$ cat src/rtl/arm_ctrl_pkg.sv
// Shared types and encodings for the multicycle ARM controller.
// Optional CMP support is selected with the ARM_CTRL_CMP_EN macro.
package arm_ctrl_pkg;

    typedef enum logic [3:0] {
        StFetch,
        StDecode,
        StMemAdr,
        StMemRead,
        StMemWb,
        StMemWrite,
        StExecR,
        StExecI,
        StAluWb,
        StBranch
    } state_e;

    localparam logic [1:0] AluAdd = 2'b00;
    localparam logic [1:0] AluSub = 2'b01;
    localparam logic [1:0] AluAnd = 2'b10;
    localparam logic [1:0] AluOrr = 2'b11;

    localparam logic [3:0] CmdAdd = 4'b0100;
    localparam logic [3:0] CmdSub = 4'b0010;
    localparam logic [3:0] CmdAnd = 4'b0000;
    localparam logic [3:0] CmdOrr = 4'b1100;
    localparam logic [3:0] CmdCmp = 4'b1010;

    localparam logic [1:0] SrcBRd2  = 2'b00;
    localparam logic [1:0] SrcBImm  = 2'b01;
    localparam logic [1:0] SrcBFour = 2'b10;

    localparam logic [1:0] ResAluOut    = 2'b00;
    localparam logic [1:0] ResData      = 2'b01;
    localparam logic [1:0] ResAluResult = 2'b10;

    localparam logic [3:0] CondEq = 4'b0000;
    localparam logic [3:0] CondNe = 4'b0001;
    localparam logic [3:0] CondMi = 4'b0100;
    localparam logic [3:0] CondPl = 4'b0101;
    localparam logic [3:0] CondAl = 4'b1110;

    typedef struct packed {
        logic       supported;
        logic       is_cmp;
        logic [1:0] alu;
    } cmd_dec_t;

    function automatic cmd_dec_t decode_cmd(input logic [3:0] cmd);
        cmd_dec_t d;
        d.supported = 1'b0;
        d.is_cmp    = 1'b0;
        d.alu       = AluAdd;
        case (cmd)
            CmdAdd: begin d.supported = 1'b1; d.alu = AluAdd; end
            CmdSub: begin d.supported = 1'b1; d.alu = AluSub; end
            CmdAnd: begin d.supported = 1'b1; d.alu = AluAnd; end
            CmdOrr: begin d.supported = 1'b1; d.alu = AluOrr; end
            CmdCmp: begin
`ifdef ARM_CTRL_CMP_EN
                d.supported = 1'b1;
                d.is_cmp    = 1'b1;
                d.alu       = AluSub;
`endif
            end
            default: ;
        endcase
        return d;
    endfunction

endpackage

$ cat src/rtl/arm_cond_check.sv
// Stored {N,Z} flags and condition-code evaluation.
module arm_cond_check
    import arm_ctrl_pkg::*;
(
    input  logic       clk,
    input  logic       rst_n,
    input  logic [3:0] cond,
    input  logic       flag_we,
    input  logic       aluNeg,
    input  logic       aluZero,
    output logic       condex
);

    logic flag_n_q, flag_z_q;

    always_ff @(posedge clk or negedge rst_n) begin
        if (!rst_n) begin
            flag_n_q <= 1'b0;
            flag_z_q <= 1'b0;
        end else if (flag_we) begin
            flag_n_q <= aluNeg;
            flag_z_q <= aluZero;
        end
    end

    always_comb begin
        condex = 1'b0;
        case (cond)
            CondEq:  condex = flag_z_q;
            CondNe:  condex = !flag_z_q;
            CondMi:  condex = flag_n_q;
            CondPl:  condex = !flag_n_q;
            CondAl:  condex = 1'b1;
            default: condex = 1'b0;
        endcase
    end

endmodule

$ cat src/rtl/arm_mc_controller.sv
// Multicycle ARM control FSM with conditional execution.
// Define ARM_CTRL_CMP_EN to support CMP (flag-only compare, skips ALUWB).
module arm_mc_controller
    import arm_ctrl_pkg::*;
(
    input  logic        clk,
    input  logic        rst_n,
    input  logic [11:0] Instr,
    input  logic        aluZero,
    input  logic        aluNeg,
    output logic        PCWrite,
    output logic        MemWrite,
    output logic        RegWrite,
    output logic        IRWrite,
    output logic        AdrSrc,
    output logic        ALUSrcA,
    output logic [1:0]  ALUSrcB,
    output logic [1:0]  ResultSrc,
    output logic [1:0]  ImmSrc,
    output logic [1:0]  RegSrc,
    output logic [1:0]  aluCtrl
);

    state_e   state_q, state_d;
    logic     condex, flag_we, in_exec;
    cmd_dec_t dec;

    wire [3:0] cond     = Instr[11:8];
    wire [1:0] op       = Instr[7:6];
    wire       imm_flag = Instr[5];
    wire       lsb      = Instr[0];   // S for data-processing, L for memory

    assign dec     = decode_cmd(Instr[4:1]);
    assign in_exec = (state_q == StExecR) || (state_q == StExecI);
    assign flag_we = in_exec && condex && dec.supported && (lsb || dec.is_cmp);

    arm_cond_check u_cond_check (
        .clk     (clk),
        .rst_n   (rst_n),
        .cond    (cond),
        .flag_we (flag_we),
        .aluNeg  (aluNeg),
        .aluZero (aluZero),
        .condex  (condex)
    );

    always_ff @(posedge clk or negedge rst_n) begin
        if (!rst_n) state_q <= StFetch;
        else        state_q <= state_d;
    end

    always_comb begin
        state_d = state_q;
        case (state_q)
            StFetch:  state_d = StDecode;
            StDecode: begin
                case (op)
                    2'b01:   state_d = StMemAdr;
                    2'b00:   state_d = imm_flag ? StExecI : StExecR;
                    2'b10:   state_d = StBranch;
                    default: state_d = StFetch;
                endcase
            end
            StMemAdr:         state_d = lsb ? StMemRead : StMemWrite;
            StMemRead:        state_d = StMemWb;
            StExecR, StExecI: state_d = dec.is_cmp ? StFetch : StAluWb;
            default:          state_d = StFetch;
        endcase
    end

    always_comb begin
        PCWrite   = 1'b0;
        MemWrite  = 1'b0;
        RegWrite  = 1'b0;
        IRWrite   = 1'b0;
        AdrSrc    = 1'b0;
        ALUSrcA   = 1'b0;
        ALUSrcB   = SrcBRd2;
        ResultSrc = ResAluOut;
        aluCtrl   = AluAdd;
        ImmSrc    = op;
        RegSrc    = {op == 2'b01, op == 2'b10};
        case (state_q)
            StFetch: begin
                IRWrite   = 1'b1;
                ALUSrcA   = 1'b1;
                ALUSrcB   = SrcBFour;
                ResultSrc = ResAluResult;
                PCWrite   = 1'b1;
            end
            StDecode: begin
                ALUSrcA   = 1'b1;
                ALUSrcB   = SrcBFour;
                ResultSrc = ResAluResult;
            end
            StMemAdr:   ALUSrcB = SrcBImm;
            StMemRead:  AdrSrc  = 1'b1;
            StMemWb: begin
                ResultSrc = ResData;
                RegWrite  = condex;
            end
            StMemWrite: begin
                AdrSrc   = 1'b1;
                MemWrite = condex;
            end
            StExecR:    aluCtrl = dec.alu;
            StExecI: begin
                ALUSrcB = SrcBImm;
                aluCtrl = dec.alu;
            end
            StAluWb:    RegWrite = condex && dec.supported;
            StBranch: begin
                ALUSrcB   = SrcBImm;
                ResultSrc = ResAluResult;
                PCWrite   = condex;
            end
            default: ;
        endcase
        // Reset holds FETCH decode but must not commit PC or IR.
        PCWrite = PCWrite & rst_n;
        IRWrite = IRWrite & rst_n;
    end

endmodule

$ cat config.mk
export PLATFORM = ihp-sg13g2
export DESIGN_NAME = arm_mc_controller
export DESIGN_NICKNAME = d
export VERILOG_FILES = /design/src/rtl/arm_ctrl_pkg.sv /design/src/rtl/arm_cond_check.sv /design/src/rtl/arm_mc_controller.sv
export SDC_FILE = /design/constraint.sdc
export NUM_CORES = 1
export LEC_CHECK = 0
export ABC_AREA = 1
export BUFFER_PORTS_ARGS = -buffer_cell sg13g2_buf_2
export CELL_PAD_IN_SITES_DETAIL_PLACEMENT = 2
export CELL_PAD_IN_SITES_GLOBAL_PLACEMENT = 2
export CORE_UTILIZATION = 21
export DETAILED_ROUTE_END_ITERATION = 10
export GPL_ROUTABILITY_DRIVEN = 1
export PLACE_DENSITY = 0.7
export SLEW_MARGIN = 20
export SYNTH_ARGS = -nofsm -noshare
export SYNTH_HDL_FRONTEND = slang
export SYNTH_SLANG_ARGS = --single-unit
$ cat constraint.sdc
create_clock -name clk -period 0.8 [get_ports clk]
set_input_delay 0.16 -clock clk [delete_from_list [all_inputs] [get_ports clk]]
set_output_delay 0.16 -clock clk [all_outputs]
set_load 0.1 [all_outputs]
* Word level (Yosys, flattened, before mapping) *
Index checks and enable logic that the tools add are counted.

storage, ports and cells
  register bits after elaboration = 6
  logic and storage cells = 56

operators by class
  equality and inequality tests = 18
  multiplexer cells = 16
  bitwise logic cells = 2
  reduce and logical (&&, ||, !) cells = 17

operator list
  kind                                                 number
  equality test 4 x 3 -> 1 bit, second input constant  7
  case mux 4 bit (5 select lines)                      1
  equality test 4 bit, second input constant           4
  equality test 4 x 2 -> 1 bit, second input constant  3
  logical NOT 4 bit                                    3
  case mux 4 bit (3 select lines)                      1
  equality test 4 x 1 -> 1 bit, second input constant  2
  case mux 2 bit (2 select lines)                      2
  2-to-1 mux 1 bit                                     6
  case mux 2 bit (3 select lines)                      1
  OR reduction 2 bit                                   3
  OR reduction 3 bit                                   2
  case mux 1 bit (5 select lines)                      1
  logical AND 1 bit                                    4
  case mux 1 bit (2 select lines)                      2
  OR reduction 4 bit                                   1
  2-to-1 mux 3 bit                                     1
  AND 1 bit                                            2
  equality test 2 x 1 -> 1 bit, second input constant  1
  equality test 2 bit, second input constant           1
  logical NOT 1 bit                                    2
  logical NOT 2 bit                                    1
  2-to-1 mux 2 bit                                     1
  logical OR 1 bit                                     1

* Logic depth before layout (Yosys ltp) *
Gate-level depths: netlist (run 1).

  depth in word-level cells = 5
  depth in mapped cells = 9
  mapped depth without buffers = 9

* Cells and area by module *
Synthesis (run 1) repeated with hierarchy kept, for this count alone.

unflattened totals
  cell total of the unflattened synthesis = 85
  area total of the unflattened synthesis = 981.6 µm²

by module, submodules not included
  module             instances  cells an instance  area an instance (µm²)  seq. area each (µm²)
  arm_mc_controller  1          70                 747.5                   196.0
  arm_cond_check     1          15                 234.1                   98.0

* Worst setup path before layout (run 1) *
No wires, ideal clock.

  path type = reg2out
  start point = reg state_q[1]
  end point = out RegWrite
  arrival = 2152 ps
  data required time = 640 ps
  setup slack = -1512 ps
  cell stages (with the launch flop) = 4
  buffers on the path = 0
  path through = dfrbpq_1 nor4_1 nand2_1 nand2_1

on the way
  word-level cells in the longest chain between the ends = 2

ends and longest elaborated chain
  element                                                                     line                     text
  from (decl)                                                                 arm_mc_controller.sv:24  state_e state_q, state_d;
  from (signal assigned)                                                      arm_mc_controller.sv:48  if (!rst_n) state_q <= StFetch;
  from (signal assigned)                                                      arm_mc_controller.sv:49  else state_q <= state_d;
  equality test 4 bit / equality test 4 x 3 -> 1 bit (equally long branches)  arm_mc_controller.sv:83  case (state_q)
  case mux 1 bit (2 select lines) *                                           arm_mc_controller.sv:83
  to (decl)                                                                   arm_mc_controller.sv:13  output logic RegWrite,

Every way passes the cells marked *; elsewhere a longest branch is shown, timed or not.

* Final worst setup path (run 1) *
  start point = reg u_cond_check.flag_n_q
  end point = out PCWrite

on the way
  word-level cells in the longest chain between the ends = 4

ends and longest elaborated chain
  element                            line                      text
  from (decl)                        arm_cond_check.sv:14      logic flag_n_q, flag_z_q;
  from (signal assigned)             arm_cond_check.sv:21      flag_n_q <= aluNeg;
  logical NOT 1 bit                  arm_cond_check.sv:32      CondPl: condex = !flag_n_q;
  case mux 1 bit (5 select lines) *  arm_cond_check.sv:28      case (cond)
  case mux 1 bit (2 select lines) *  arm_mc_controller.sv:83
  AND 1 bit *                        arm_mc_controller.sv:120  PCWrite = PCWrite & rst_n;
  to (decl)                          arm_mc_controller.sv:11   output logic PCWrite,

Marks and branches as above.

==> run_summary.xml, run 1 <==
<?xml version="1.0" encoding="UTF-8"?>
<metrics>
  <group name="die">
    <metric name="die_area" unit="sq um">10300</metric>
    <metric name="initial_utilization" unit="">0.219</metric>
    <metric name="tapcell.inserted" unit="">0</metric>
    <metric name="top_level_ports" unit="">32</metric>
    <metric name="fp.dieW" unit="um">102</metric>
    <metric name="design.core.area" unit="sq um">4260</metric>
    <metric name="rows" unit="">17</metric>
    <metric name="die_height" unit="um">102</metric>
  </group>
  <group name="drt">
    <metric name="post_drt_wl_per_cell" unit="um">28.9</metric>
    <metric name="detailedRoute.firstIterationViolations" unit="">38</metric>
    <metric name="firstDrtPassIters" unit="">4</metric>
    <metric name="postRouteWirelength" unit="um">4710</metric>
    <metric name="vias" unit="">874</metric>
    <metric name="antenna_violating_nets_post_route" unit="">0</metric>
    <metric name="via_per_inst" unit="">5.36</metric>
    <metric name="drc" unit="">0</metric>
  </group>
  <group name="timing">
    <metric name="timing.final.max_slew_violations" unit="">0</metric>
    <metric name="grt_setup_unrepaired" unit="">yes</metric>
    <metric name="setup_viol" unit="">18</metric>
    <metric name="finalWorstSetupSlack" unit="ps">-449</metric>
    <metric name="finalCritPeriodShare" unit="">1.56</metric>
    <metric name="final-hold-violation-count" unit="">0</metric>
    <metric name="fanout_violations" unit="">0</metric>
    <metric name="final.setup_skew" unit="ps">9.04</metric>
    <metric name="final_period_minus_worst_setup_slack" unit="ps">1250</metric>
    <metric name="timing_limited_maximum_frequency" unit="MHz">801</metric>
    <metric name="setup_tns" unit="ps">-4820</metric>
    <metric name="slew-limit-headroom" unit="">0.911</metric>
    <metric name="tightestPinTransition" unit="ps">223</metric>
  </group>
  <group name="status">
    <metric name="outcome" unit="">complete, but fails checks</metric>
    <metric name="violations" unit="">negative setup slack</metric>
  </group>
  <group name="global_route">
    <metric name="grt_first_pass_wirelength" unit="um">6550</metric>
    <metric name="grt_antenna_before_repair" unit="">0</metric>
    <metric name="grtUsageTotal" unit="">0.0586</metric>
    <metric name="globalRouteOverflowTotal" unit="">0</metric>
    <metric name="grt_max_degree" unit="">7</metric>
    <metric name="grt_pass1_vias" unit="">876</metric>
  </group>
  <group name="synth">
    <metric name="synth_nets" unit="">101</metric>
    <metric name="ys_top_cells_by_count" unit="">20 x nand2_1, 12 x inv_1, 11 x nand3_1, 9 x nor2_1, 6 x dfrbpq_1</metric>
    <metric name="synth.cell_area" unit="sq um">933</metric>
    <metric name="synth_area_leaders" unit="">dfrbpq_1 32%, nand2_1 16%, nand3_1 11%</metric>
    <metric name="synth.lib_cells_used.distinct" unit="">17</metric>
    <metric name="ys_seq_elements" unit="">6</metric>
    <metric name="yosys.area.top_type" unit="">dfrbpq_1</metric>
    <metric name="syn-mean-instance-area" unit="sq um">11.0</metric>
    <metric name="synth_top_area_frac" unit="">0.315</metric>
    <metric name="synth_warnings" unit="">1</metric>
    <metric name="register_area_share_after_synthesis" unit="">0.315</metric>
    <metric name="synthesis.instances" unit="">85</metric>
    <metric name="top_count_cell_post_synth" unit="">nand2_1</metric>
    <metric name="synth_ff_type" unit="">dfrbpq_1</metric>
  </group>
  <group name="cts">
    <metric name="cts.sinks" unit="">6</metric>
    <metric name="cts_buffers" unit="">3</metric>
    <metric name="clk_latency" unit="ps">160</metric>
    <metric name="cts_tree" unit="">built</metric>
    <metric name="cts-htree-levels" unit="">1</metric>
    <metric name="cts_root_buf" unit="">buf_2</metric>
    <metric name="cts.clk_slew.worst_paths" unit="ps">50</metric>
    <metric name="clock_tree.buffer_depth" unit="">2</metric>
  </group>
  <group name="pwr">
    <metric name="total_switching_power" unit="W">0.00174</metric>
    <metric name="clock_power_share" unit="">0.044</metric>
    <metric name="internal_dissipation" unit="W">0.00214</metric>
    <metric name="p_per_area" unit="nW/um^2">1730</metric>
    <metric name="p_leak" unit="nW">149</metric>
    <metric name="comb_power_share" unit="">0.796</metric>
    <metric name="switching_share" unit="">0.449</metric>
    <metric name="max-vdd-ir-drop" unit="mV">29.3</metric>
    <metric name="seq_power_share" unit="">0.160</metric>
  </group>
  <group name="critical_path">
    <metric name="endpoint_kind" unit="">primary output</metric>
    <metric name="startpoint_type" unit="">flop</metric>
    <metric name="arrival" unit="ps">1090</metric>
    <metric name="required" unit="ps">640</metric>
    <metric name="criticalPathCategory" unit="">reg -&gt; out</metric>
    <metric name="critical_path.max_fanout" unit="">3</metric>
  </group>
  <group name="place">
    <metric name="post_placement_worst_setup_slack" unit="ps">-245</metric>
    <metric name="post-dp-hpwl" unit="um">3030</metric>
    <metric name="numPlacedInstances" unit="">145</metric>
    <metric name="instance_area_at_placement" unit="sq um">1940</metric>
    <metric name="gp_congestion" unit="">0.509</metric>
    <metric name="io_buffer_count" unit="">31</metric>
  </group>
  <group name="hold_path">
    <metric name="hold_path_class" unit="">in -&gt; reg</metric>
  </group>
  <group name="layout">
    <metric name="finalNetCount" unit="">180</metric>
    <metric name="final_util" unit="">0.529</metric>
    <metric name="finish.instance_area" unit="sq um">2250</metric>
    <metric name="layout-area-overhead-vs-synth" unit="%">141</metric>
    <metric name="n_fill_cell" unit="">283</metric>
    <metric name="final_cells" unit="">163</metric>
    <metric name="share_of_final_layout_standard_cells_stronger_than_drive_strength_1" unit="">0.577</metric>
    <metric name="antennaDiodeCount" unit="">0</metric>
  </group>
  <group name="job">
    <metric name="drv_cap" unit="">0</metric>
  </group>
</metrics>
-- cell families (layout without fill, tap and decap cells) --
logic type	Yosys count	in the layout	share of synthesized area
and+or+nand+nor	54	54	0.496
AOI/OAI and AO/OA	7	7	0.0681
DFF	6	6	0.315
buffers and inverters	18	96	0.121
-- sequential cells by signal (all words and copies together), names as in the netlist --
register               flops
u_cond_check.flag_z_q      1
state_q                    4
u_cond_check.flag_n_q      1
-- cell usage in the layout (no fill, tap or decap) --
cell type and instances:
buf_2 32, buf_1 30, nand2_2 12, buf_16 12
nand3_1 11, nand2_1 10, nor2_2 9, inv_2 7
buf_8 6, dfrbpq_2 6, nand4_1 5, inv_1 4
o21ai_1 4, inv_4 3, a21oi_2 3, nand2b_1 2
nor2_1 2, and2_1 1, inv_8 1, nor4_2 1
nor3_2 1, buf_4 1
-- final timing paths --
check | slack (ps) | cells after the start | to | from
max | -450 | 8 | PCWrite | u_cond_check.flag_n_q
max reg2reg | -330 | 10 | u_cond_check.flag_z_q | u_cond_check.flag_n_q
max in group asynchronous | 370 | 2 | state_q[2] | rst_n
min in group asynchronous | 400 | 2 | u_cond_check.flag_z_q | rst_n
min | 180 | 3 | u_cond_check.flag_n_q | aluNeg
min reg2reg | 460 | 4 | u_cond_check.flag_z_q | u_cond_check.flag_z_q
-- power by group through the flow --
stage	Clock, W	Sequential, W	Combinational (W)
6_report	0.000170	0.000623	0.00309
5_1_grt	0.000187	0.000636	0.00321
4_1_cts	0.000165	0.000606	0.00281
3_5_place_dp	0	0.000622	0.00260
3_3_place_gp	0	0.000614	0.00254
2_1_floorplan	0	0.000615	0.00124
-- critical path, stage by stage (launching register included) --
cell,delay [ps]
dfrbpq_2,190
nand2_2,40
nand2_1,70
nand2_2,40
nand3_1,120
nand2_2,70
nand4_1,180
nand2_2,100
buf_16,100
-- cell type report --
class / count / area, sq um / share of cell area
timing repair buffer: 77 / 1170 / 0.521
clock buffer: 4 / 34.5 / 0.0153
multi-input combinational: 61 / 615 / 0.273
sequential: 6 / 305 / 0.135
inverter: 15 / 123 / 0.0548
-- metal layers --
| layer | global-route usage | wire length (um) |
|---|---|---|
| Metal5 | 0 | 0 |
| Metal4 | 0 | 61 |
| Metal3 | 0.0764 | 1730 |
| Metal2 | 0.171 | 2910 |
-- repair_timing --
item	in CTS	in global routing
setup buffers	12	5
gates resized for setup	19	18
endpoints found under the setup margin	18	18
pin swaps	10	11
hold endpoints to repair	0	0
hold buffers	0	0
-- per-stage QoR --
stage | hold slack [ps] | total power, W
after global placement | 341 | 0.00315
final | 185 | 0.00389
after floorplan | 257 | 0.00186
after detailed placement | 349 | 0.00322
after global routing | 183 | 0.00403
after CTS | 181 | 0.00359
Power figures use the tool's default switching activity.
==> run 2: changes to the inputs <==
Settings changed: CELL_PAD_IN_SITES_DETAIL_PLACEMENT 2 to 0, CELL_PAD_IN_SITES_GLOBAL_PLACEMENT 2 to 1, CORE_AREA set to 18 18 81 84, CORE_UTILIZATION 21 to unset, DIE_AREA set to 0 0 99 102, PLACE_DENSITY 0.7 to 0.61.
==> run 2 against run 1 <==
- the run still ends with negative setup slack unresolved
- utilization rose by 0.31 points
- worst setup slack improved by 150 ps
- flip-flop and latch count did not move
- via count fell by 18%
- fmax rose by 14%
- sequential share of layout area rose by 0.66 points
- cell area fell by 5.2%
- cell count fell by 4.9%
- power fell by 9.3%
- clock skew fell by 6.1 ps
- first-iteration DRC count fell by 29%
- die area fell by 2.3%
==> run_summary.xml, run 2 (same netlist as run 1, synthesis figures left out) <==
<?xml version="1.0" encoding="UTF-8"?>
<metrics>
  <group name="timing">
    <metric name="timing_limited_maximum_frequency" unit="MHz">912</metric>
    <metric name="tightestPinTransition" unit="ps">221</metric>
    <metric name="final_period_minus_worst_setup_slack" unit="ps">1100</metric>
    <metric name="fanout_violations" unit="">0</metric>
    <metric name="setup_viol" unit="">18</metric>
    <metric name="final.setup_skew" unit="ps">2.98</metric>
    <metric name="finalWorstSetupSlack" unit="ps">-296</metric>
    <metric name="timing.final.max_slew_violations" unit="">0</metric>
    <metric name="finalCritPeriodShare" unit="">1.37</metric>
    <metric name="hold_ws" unit="ps">194</metric>
    <metric name="slew-limit-headroom" unit="">0.912</metric>
    <metric name="grt_setup_unrepaired" unit="">yes</metric>
    <metric name="final-hold-violation-count" unit="">0</metric>
  </group>
  <group name="die">
    <metric name="die_area" unit="sq um">10100</metric>
    <metric name="rows" unit="">17</metric>
    <metric name="tapcell.inserted" unit="">0</metric>
    <metric name="design.core.area" unit="sq um">4010</metric>
    <metric name="fp.dieW" unit="um">99</metric>
    <metric name="top_level_ports" unit="">32</metric>
    <metric name="initial_utilization" unit="">0.233</metric>
    <metric name="die_height" unit="um">102</metric>
  </group>
  <group name="global_route">
    <metric name="globalRouteOverflowTotal" unit="">0</metric>
    <metric name="grt_antenna_before_repair" unit="">0</metric>
    <metric name="grt_pass1_vias" unit="">788</metric>
    <metric name="grt_max_degree" unit="">7</metric>
    <metric name="grt_first_pass_wirelength" unit="um">4690</metric>
    <metric name="grtUsageTotal" unit="">0.0419</metric>
  </group>
  <group name="layout">
    <metric name="layout.cells.most_common" unit="">buf_1</metric>
    <metric name="regMostFlops" unit="">state_q</metric>
    <metric name="final_cells" unit="">155</metric>
    <metric name="n_fill_cell" unit="">246</metric>
    <metric name="layout-area-overhead-vs-synth" unit="%">129</metric>
    <metric name="share_of_final_layout_standard_cells_stronger_than_drive_strength_1" unit="">0.542</metric>
    <metric name="antennaDiodeCount" unit="">0</metric>
    <metric name="final_util" unit="">0.532</metric>
    <metric name="top_regs" unit="">state_q (4), u_cond_check.flag_n_q (1), u_cond_check.flag_z_q (1)</metric>
    <metric name="finalNetCount" unit="">172</metric>
    <metric name="final_cell_mix" unit="">29 x buf_1, 27 x buf_2, 12 x buf_16</metric>
    <metric name="largest_reg_flops" unit="">4</metric>
    <metric name="footprint_of_the_multi_input_gates" unit="sq um">610</metric>
    <metric name="layout.area.seq" unit="sq um">303</metric>
  </group>
  <group name="drt">
    <metric name="vias" unit="">717</metric>
    <metric name="post_drt_wl_per_cell" unit="um">19.0</metric>
    <metric name="via_per_inst" unit="">4.63</metric>
    <metric name="postRouteWirelength" unit="um">2950</metric>
    <metric name="firstDrtPassIters" unit="">4</metric>
    <metric name="drc" unit="">0</metric>
    <metric name="detailedRoute.firstIterationViolations" unit="">27</metric>
    <metric name="antenna_violating_nets_post_route" unit="">0</metric>
  </group>
  <group name="critical_path">
    <metric name="criticalPathCategory" unit="">reg -&gt; out</metric>
    <metric name="max_stage_delay" unit="ps">190</metric>
    <metric name="cpMaxStageDelayCell" unit="">dfrbpq_2</metric>
    <metric name="critical_path_cell_list" unit="">nand2_2 &gt; nand2_2 &gt; nand2_2 &gt; nand3_1 &gt; nand2_2 &gt; nand4_1 &gt; nand2_2 &gt; buf_16</metric>
    <metric name="endpoint_kind" unit="">primary output</metric>
    <metric name="cell_type_with_the_highest_occurrence_count_on_the_critical_path" unit="">nand2_2</metric>
    <metric name="critical_path.max_fanout" unit="">4</metric>
    <metric name="required" unit="ps">640</metric>
    <metric name="startpoint_type" unit="">flop</metric>
    <metric name="arrival" unit="ps">940</metric>
  </group>
  <group name="place">
    <metric name="post-dp-hpwl" unit="um">2500</metric>
    <metric name="io_buffer_count" unit="">31</metric>
    <metric name="numPlacedInstances" unit="">146</metric>
    <metric name="gp_congestion" unit="">0.511</metric>
    <metric name="post_placement_worst_setup_slack" unit="ps">-226</metric>
  </group>
  <group name="pwr">
    <metric name="p_per_area" unit="nW/um^2">1650</metric>
    <metric name="p_leak" unit="nW">140</metric>
    <metric name="max-vdd-ir-drop" unit="mV">10.9</metric>
  </group>
  <group name="cts">
    <metric name="cts_buffers" unit="">3</metric>
    <metric name="hold_buffers" unit="">0</metric>
    <metric name="cts.sinks" unit="">6</metric>
    <metric name="cts-htree-levels" unit="">1</metric>
    <metric name="cts_root_buf" unit="">buf_2</metric>
    <metric name="cts_tree" unit="">built</metric>
    <metric name="clock_tree.buffer_depth" unit="">2</metric>
    <metric name="cts.clk_slew.worst_paths" unit="ps">40</metric>
    <metric name="clk_latency" unit="ps">140</metric>
  </group>
  <group name="hold_path">
    <metric name="hold_path_class" unit="">in -&gt; reg</metric>
  </group>
  <group name="status">
    <metric name="violations" unit="">negative setup slack</metric>
    <metric name="outcome" unit="">complete, but fails checks</metric>
  </group>
  <group name="job">
    <metric name="drv_cap" unit="">0</metric>
  </group>
</metrics>
[run 2: critical path, delay by kind of cell (launching register included)]
family / cells / cell delay [ps]
AND/OR/NAND/NOR: 7 / 510
flip-flops: 1 / 190
buffers and inverters: 1 / 100
[run 2: per-stage QoR]
step	power (W)	area [sq um]	TNS, ps
3_5_place_dp	0.00317	1970	-1830
2_1_floorplan	0.00186	1020	-3560
4_1_cts	0.00343	2070	-3400
3_3_place_gp	0.00315	1970	-1560
6_report	0.00353	2130	-3290
5_1_grt	0.00369	2130	-4590
[run 2: layout make-up]
cell class                      count  area share
Clock buffer                        4      0.0162
Inverter                           15      0.0570
Sequential cell                     6       0.142
Multi-Input combinational cell     61       0.286
Timing Repair Buffer               69       0.499
[run 2: path summary, 6_finish.rpt]
path,from,end,slack [ps],depth (start not counted)
worst max-delay path,u_cond_check.flag_z_q,RegWrite,-300,8
worst min-delay path,aluNeg,u_cond_check.flag_n_q,190,3
worst max register to register,state_q[3],u_cond_check.flag_z_q,-170,8
worst min register to register,u_cond_check.flag_z_q,u_cond_check.flag_z_q,380,3
max in group asynchronous,rst_n,state_q[0],370,2
min in group asynchronous,rst_n,state_q[3],410,2
[run 2: power breakdown]
part | switching, W | internal (W) | total (W)
clock network | 0.0000668 | 0.0000875 | 0.000154
registers | 0.0000543 | 0.000547 | 0.000601
logic | 0.00145 | 0.00132 | 0.00277
total | 0.00157 | 0.00196 | 0.00353
[run 2: routing by layer]
| layer | routed length, um | vias to the layer above | part of all wire | GRT usage |
|---|---|---|---|---|
| Metal2 | 1820 | 297 | 0.62 | 0.116 |
| Metal4 | 5 | 0 | 0.0017 | 0 |
| Metal5 | 0 | - | 0 | 0 |
| Metal1 | - | 416 | - | - |
| Metal3 | 1120 | 4 | 0.38 | 0.0576 |
[run 2: timing repair]
| item | in CTS | in global routing |
|---|---|---|
| endpoints found under the setup margin | 18 | 18 |
| pin swaps | 12 | 10 |
| gates resized for setup | 15 | 8 |
| setup buffers | 5 | 3 |
| endpoints found under the hold margin | 0 | 0 |
